**src/rtl/multi_motor_controller.sv**
```systemverilog
// Multi-channel H-bridge PWM controller: shared period counter, per-channel
// double-buffered settings, dead-time insertion. Define MULTI_MOTOR_RAMP_EN for duty ramping.
module multi_motor_controller #(
  parameter int CHANNELS  = 8,
  parameter int PWM_WIDTH = 16,
  parameter int DEAD_TIME = 200,
  parameter int RAMP_STEP = 1
) (
  input  logic                    clk,
  input  logic                    reset,
  input  logic [PWM_WIDTH-1:0]    period,
  input  logic                    wr_en,
  input  logic [4:0]              wr_chan,
  input  logic [PWM_WIDTH-1:0]    wr_duty,
  input  logic                    wr_dir,
  input  logic                    wr_on,
  input  logic                    wr_mode,
  output logic [4*CHANNELS-1:0]   out,
  output logic                    period_sync
);

  // Drive-stage state: bit 1 = bridge driven, bit 0 = polarity when driven.
  localparam logic [1:0] DRV_OFF = 2'b00;
  localparam logic [1:0] DRV_0   = 2'b10;
  localparam logic [1:0] DRV_1   = 2'b11;

  logic [PWM_WIDTH-1:0] cnt_p0;
  logic [PWM_WIDTH-1:0] period_active;
  logic                 boundary;

  logic [PWM_WIDTH-1:0] p_duty [CHANNELS];
  logic [CHANNELS-1:0]  p_dir, p_on, p_mode;
  logic [PWM_WIDTH-1:0] a_duty [CHANNELS];
  logic [CHANNELS-1:0]  a_dir, a_on, a_mode;

  function automatic logic [3:0] pattern(input logic [1:0] drv);
    case (drv)
      DRV_1:   pattern = 4'b1001;
      DRV_0:   pattern = 4'b0110;
      default: pattern = 4'b0000;
    endcase
  endfunction

  function automatic logic [1:0] drive(input logic [PWM_WIDTH-1:0] cnt,
                                       input logic [PWM_WIDTH-1:0] duty,
                                       input logic dir, input logic on,
                                       input logic mode);
    if (!on)
      drive = DRV_OFF;
    else if (cnt < duty)
      drive = {1'b1, dir};
    else if (mode)
      drive = DRV_OFF;
    else
      drive = {1'b1, ~dir};
  endfunction

`ifdef MULTI_MOTOR_RAMP_EN
  function automatic logic [PWM_WIDTH-1:0] ramp(input logic [PWM_WIDTH-1:0] cur,
                                                input logic [PWM_WIDTH-1:0] tgt);
    logic [PWM_WIDTH-1:0] step;
    step = PWM_WIDTH'(RAMP_STEP);
    if (tgt > cur)
      ramp = (tgt - cur > step) ? cur + step : tgt;
    else
      ramp = (cur - tgt > step) ? cur - step : tgt;
  endfunction
`endif

  assign boundary = (cnt_p0 == period_active);

  // Stage p0: period counter, pending bank and commit into the active bank
  always_ff @(posedge clk) begin
    if (reset) begin
      cnt_p0        <= '0;
      period_active <= '0;
      period_sync   <= 1'b0;
      p_dir  <= '0;
      p_on   <= '0;
      p_mode <= '0;
      a_dir  <= '0;
      a_on   <= '0;
      a_mode <= '0;
      for (int k = 0; k < CHANNELS; k++) begin
        p_duty[k] <= '0;
        a_duty[k] <= '0;
      end
    end else begin
      period_sync <= boundary;
      if (boundary) begin
        cnt_p0        <= '0;
        period_active <= period;
        a_dir  <= p_dir;
        a_on   <= p_on;
        a_mode <= p_mode;
        for (int k = 0; k < CHANNELS; k++) begin
`ifdef MULTI_MOTOR_RAMP_EN
          a_duty[k] <= ramp(a_duty[k], p_duty[k]);
`else
          a_duty[k] <= p_duty[k];
`endif
        end
      end else begin
        cnt_p0 <= cnt_p0 + 1'b1;
      end
      // Non-blocking update: a boundary-cycle write lands after the commit above.
      for (int k = 0; k < CHANNELS; k++) begin
        if (wr_en && wr_chan == 5'(k)) begin
          p_duty[k] <= wr_duty;
          p_dir[k]  <= wr_dir;
          p_on[k]   <= wr_on;
          p_mode[k] <= wr_mode;
        end
      end
    end
  end

  for (genvar k = 0; k < CHANNELS; k++) begin : g_chan
    logic [1:0] drv_p1;
    logic [3:0] out_p2;

    // Stage p1: per-channel drive decision
    always_ff @(posedge clk) begin
      if (reset)
        drv_p1 <= DRV_OFF;
      else
        drv_p1 <= drive(cnt_p0, a_duty[k], a_dir[k], a_on[k], a_mode[k]);
    end

    // Stage p2: dead-time blanking and gate pattern
    if (DEAD_TIME == 0) begin : g_nodead
      always_ff @(posedge clk) begin
        if (reset)
          out_p2 <= 4'b0000;
        else
          out_p2 <= pattern(drv_p1);
      end
    end else begin : g_dead
      localparam int DW = $clog2(DEAD_TIME + 1);
      logic [DW-1:0] dead_cnt, dead_next;
      logic [1:0]    drv_p2;

      always_comb begin
        dead_next = dead_cnt;
        if (drv_p1 != drv_p2)
          dead_next = '0;
        else if (dead_cnt < DW'(DEAD_TIME))
          dead_next = dead_cnt + DW'(1);
      end

      always_ff @(posedge clk) begin
        if (reset) begin
          dead_cnt <= DW'(DEAD_TIME);
          drv_p2   <= DRV_OFF;
          out_p2   <= 4'b0000;
        end else begin
          dead_cnt <= dead_next;
          drv_p2   <= drv_p1;
          out_p2   <= (dead_next == DW'(DEAD_TIME)) ? pattern(drv_p1) : 4'b0000;
        end
      end
    end

    assign out[4*k +: 4] = out_p2;
  end

endmodule

```
**config.mk**
```make
export PLATFORM = asap7
export DESIGN_NAME = multi_motor_controller
export DESIGN_NICKNAME = d
export VERILOG_FILES = /design/src/rtl/multi_motor_controller.sv
export SDC_FILE = /design/constraint.sdc
export NUM_CORES = 1
export LEC_CHECK = 0
export ABC_AREA = 1
export BUFFER_PORTS_ARGS = -buffer_cell BUFx2_ASAP7_75t_R
export CORE_MARGIN = 1
export CORE_UTILIZATION = 50
export CORNER = BC
export DETAILED_ROUTE_END_ITERATION = 7
export GPL_ROUTABILITY_DRIVEN = 0
export GPL_TIMING_DRIVEN = 1
export PLACE_DENSITY = 0.69
export SLEW_MARGIN = 25
export SYNTH_ARGS = -nofsm -noshare
export SYNTH_HDL_FRONTEND = slang
export SYNTH_SLANG_ARGS = --single-unit
```
**constraint.sdc**
```tcl
# times in ps, capacitances in fF
create_clock -name clk -period 330 [get_ports clk]
set_input_delay 33 -clock clk [delete_from_list [all_inputs] [get_ports clk]]
set_output_delay 33 -clock clk [all_outputs]
set_load 2 [all_outputs]
```
==> summary.md <==
| Metric | Value |
|---|---|
| WL final | `5.90 mm` |
| Via count | `roughly 19000` |
| Post-synthesis area per instance | `0.138 µm²` |
| Post-CTS Setup Bufs | `0` |
| DR vias/cell | `7.49` |
| Gr usage total | `0.0967` |
| Synth area leaders | `DFFHQNx1 (42%), OAI22x1 (7.9%), NOR2x1 (5.8%), NAND2x1 (5.3%), INVx1 (4.5%)` |
| Core footprint | `610 µm²` |
| CTS root buf | `BUFx8` |
| Initial Utilization | `0.507` |
| Post-synthesis simple-gate area fraction | `0.195` |
| Relative max-transition margin | `0.585` |
| Post_cts resized | `0` |
| Setup ws final | `60.1 ps` |
| Cells after synthesis | `2248` |
| Routed len/inst | `2.30 µm` |
| # rows | `91` |
| Final setup viols | `0` |
| RSZ-0062 raised after global routing | `no` |
| Slew Viols, Final | `0` |
| Status | `completed` |
| Antenna viol nets, final | `0` |
| Num CTS Buffers | `24` |
| CTS Sinks | `449` |
| HP Class | `in -> reg` |
| Final Hold Fails | `0` |
| Final Cycle Share | `0.818` |
| Synthesized-area fraction occupied by adder cells | `0.0267` |
| First-pass GRT wire length | `9.22 mm` |
| Data arrival time of the critical path | `between 300 and 400 ps` |
| Crit-path leading delay family | `simple AND/OR/NAND/NOR gates` |
| Residual DRC count | `0` |
| Fin crit period | `270 ps` |
| Yosys cell types | `32` |
| Clock Latency Late Sink | `77 ps` |
| Critical-path top delay cell | `DFFHQNx1` |
| DRT Pass-1 Iters | `4` |
| FF+latch count, synth | `between 400 and 500` |
| CP max FO | `42` |
| Cell with the most instances after synthesis | `DFFHQNx1` |
| Ordered list of cells on the worst path | `XOR2x2 > NOR2x1 > AND2x2 > AND3x1 > AND2x2 > NAND2x2 > BUFx24 > OAI22x1` |
| Leak | `roughly 210 nW` |
| DRT iter0 DRCs | `339` |
| CTS tree | `built` |
| Most used DFF post-synth | `DFFHQNx1` |
| Largest net degree at the start of global routing | `64` |
| CP endpoint kind | `register` |
| Largest area contributor in the synthesized netlist | `DFFHQNx1` |
| CTS H-Tree Depth | `1` |
| Post-synth top area share | `0.423` |
| Mapped Area | `309 µm²` |
| Yosys warning count | `1` |
| DP Wirelength | `4.21 mm` |
| Area of the die | `about 720 µm²` |
| Buf/Inv on CP | `1` |
| Total grt overflow | `0` |
| Post-synthesis xor/xnor area fraction | `0.0743` |
| Ys async rst share | `0` |
| Die H | `26.9 µm` |
| Max-Cap Viols | `0` |
| # IOs | `76` |
| Crit start category | `register` |
| Fmax | `3700 MHz` |
| Compound-gate portion of the synthesized area | `0.204` |
| Syn nets | `around 2300` |
| CP most frequent cell | `AND2x2` |
| Required time of the worst setup path | `388 ps` |
| Slew @ Worst Pin | `133 ps` |
| Chip Width | `26.9 µm` |
| Crit Path Category | `reg -> reg` |
| Setup TNS Final | `0 ps` |
| Peak supply drop | `6.44 mV` |
| Input/output buffers | `75` |
| Nets | `2408` |
| Clock skew | `11.5 ps` |
| List of most frequent post-synthesis cells | `DFFHQNx1 (449), INVx1 (318), NOR2x1 (204)` |
| Antenna cells | `0` |
| Register area share after synthesis | `0.423` |
| Vias in the first global route | `17628` |
| Longest Clk Path Bufs | `3` |
| Ratio of cells with drive above 1 in the final layout | `0.266` |
| Main combinational cell family by area after synthesis | `compound AO/OA/AOI/OAI gates` |
| Clock-pin slew on the worst setup and hold paths | `around 17 ps` |
| Placement Setup Slack | `78.9 ps` |
| PwrDens | `15700 nW/µm²` |
| Worst path max stage delay | `about 51 ps` |
| Hold buffers post-CTS | `just over 90` |
| P&R area growth vs syn | `7.62%` |
-- power breakdown --
part | switching (W) | total [W] | leakage, nW | internal [W]
combinational | 0.000879 | 0.00132 | 130 | 0.000445
sequential | 0.0000966 | 0.00231 | 72.9 | 0.00221
clock | 0.000754 | 0.00158 | 10.2 | 0.000830
total | 0.00173 | 0.00522 | 213 | 0.00349
-- state kept, by name, indices dropped and copies added, names as in the netlist, 8 cells and up --
name                    flops
period_active              16
a_duty                    128
cnt_p0                     16
g_chan.drv_p1              16
a_mode                      8
a_dir                       8
p_mode                      8
g_chan.out_p2              16
p_on                        8
p_dir                       8
a_on                        8
p_duty                    128
g_chan.g_dead.dead_cnt     64
g_chan.g_dead.drv_p2       16
-- stage by stage --
| stage | instances | total power [W] | hold WS (ps) | area, µm² | utilization |
|---|---|---|---|---|---|
| after floorplan | 2248 | 0.00354 | 33.2 | 309 | - |
| after global placement | 2428 | 0.00365 | 33.7 | 315 | 0.516 |
| after detailed placement | 2428 | 0.00367 | 34.0 | 315 | 0.516 |
| after CTS | 2564 | 0.00523 | 0.0410 | 333 | 0.545 |
| after global routing | 2564 | 0.00534 | 0.0815 | 333 | 0.545 |
| final | 2564 | 0.00522 | 3.49 | 333 | 0.545 |
-- metal layers --
metal	up-vias	wire length [µm]	global-route usage
M1	7610	-	-
M2	10701	2460	0.236
M3	794	2990	0.206
M4	88	359	0.0138
M5	0	92	0.0112
M6	0	0	0
M7	-	0	0
-- area by class of cell --
cell class	count	area, µm²
Clock buffer	32	9.35
Sequential cell	449	131
Clock inverter	11	1.66
Timing Repair Buffer	211	16.9
Fill cell	2927	278
Inverter	321	14.1
Multi-Input combinational cell	1358	155
Tap cell	182	5.31
-- logic make-up after synthesis --
kind of cell / after synthesis
simple gates: 641
fa+ha+maj: 63
xor+xnor: 143
buf+inv: 441
flops: 449
compound gates: 511
-- tightest hold or removal path, cell delays in order --
cell and delay [ps]:
BUFx2 10, BUFx2 12, BUFx2 12, INVx1 5, BUFx2 12, OAI22x1 5
-- layout by cell type, fill, tap and decap left out, types with 60 or more instances in the layout --
cell,n
AND2x2,104
XNOR2x2,85
AOI21x1,71
NOR2x1,204
INVx1,317
AO32x1,60
MAJx2,63
OAI22x1,168
NAND2x1,187
BUFx2,169
OAI21x1,72
DFFHQNx1,449
-- final timing paths --
kind	from	end	slack, ps	cells past startpoint
min	period[5]	period_active[5]	3	6
max	cnt_p0[0]	a_duty[0][3]	60	8
max reg2reg	cnt_p0[0]	a_duty[0][3]	60	8
min reg2reg	p_duty[0][56]	a_duty[0][56]	26	1
No activity file was read; power rests on OpenSTA's default activity.
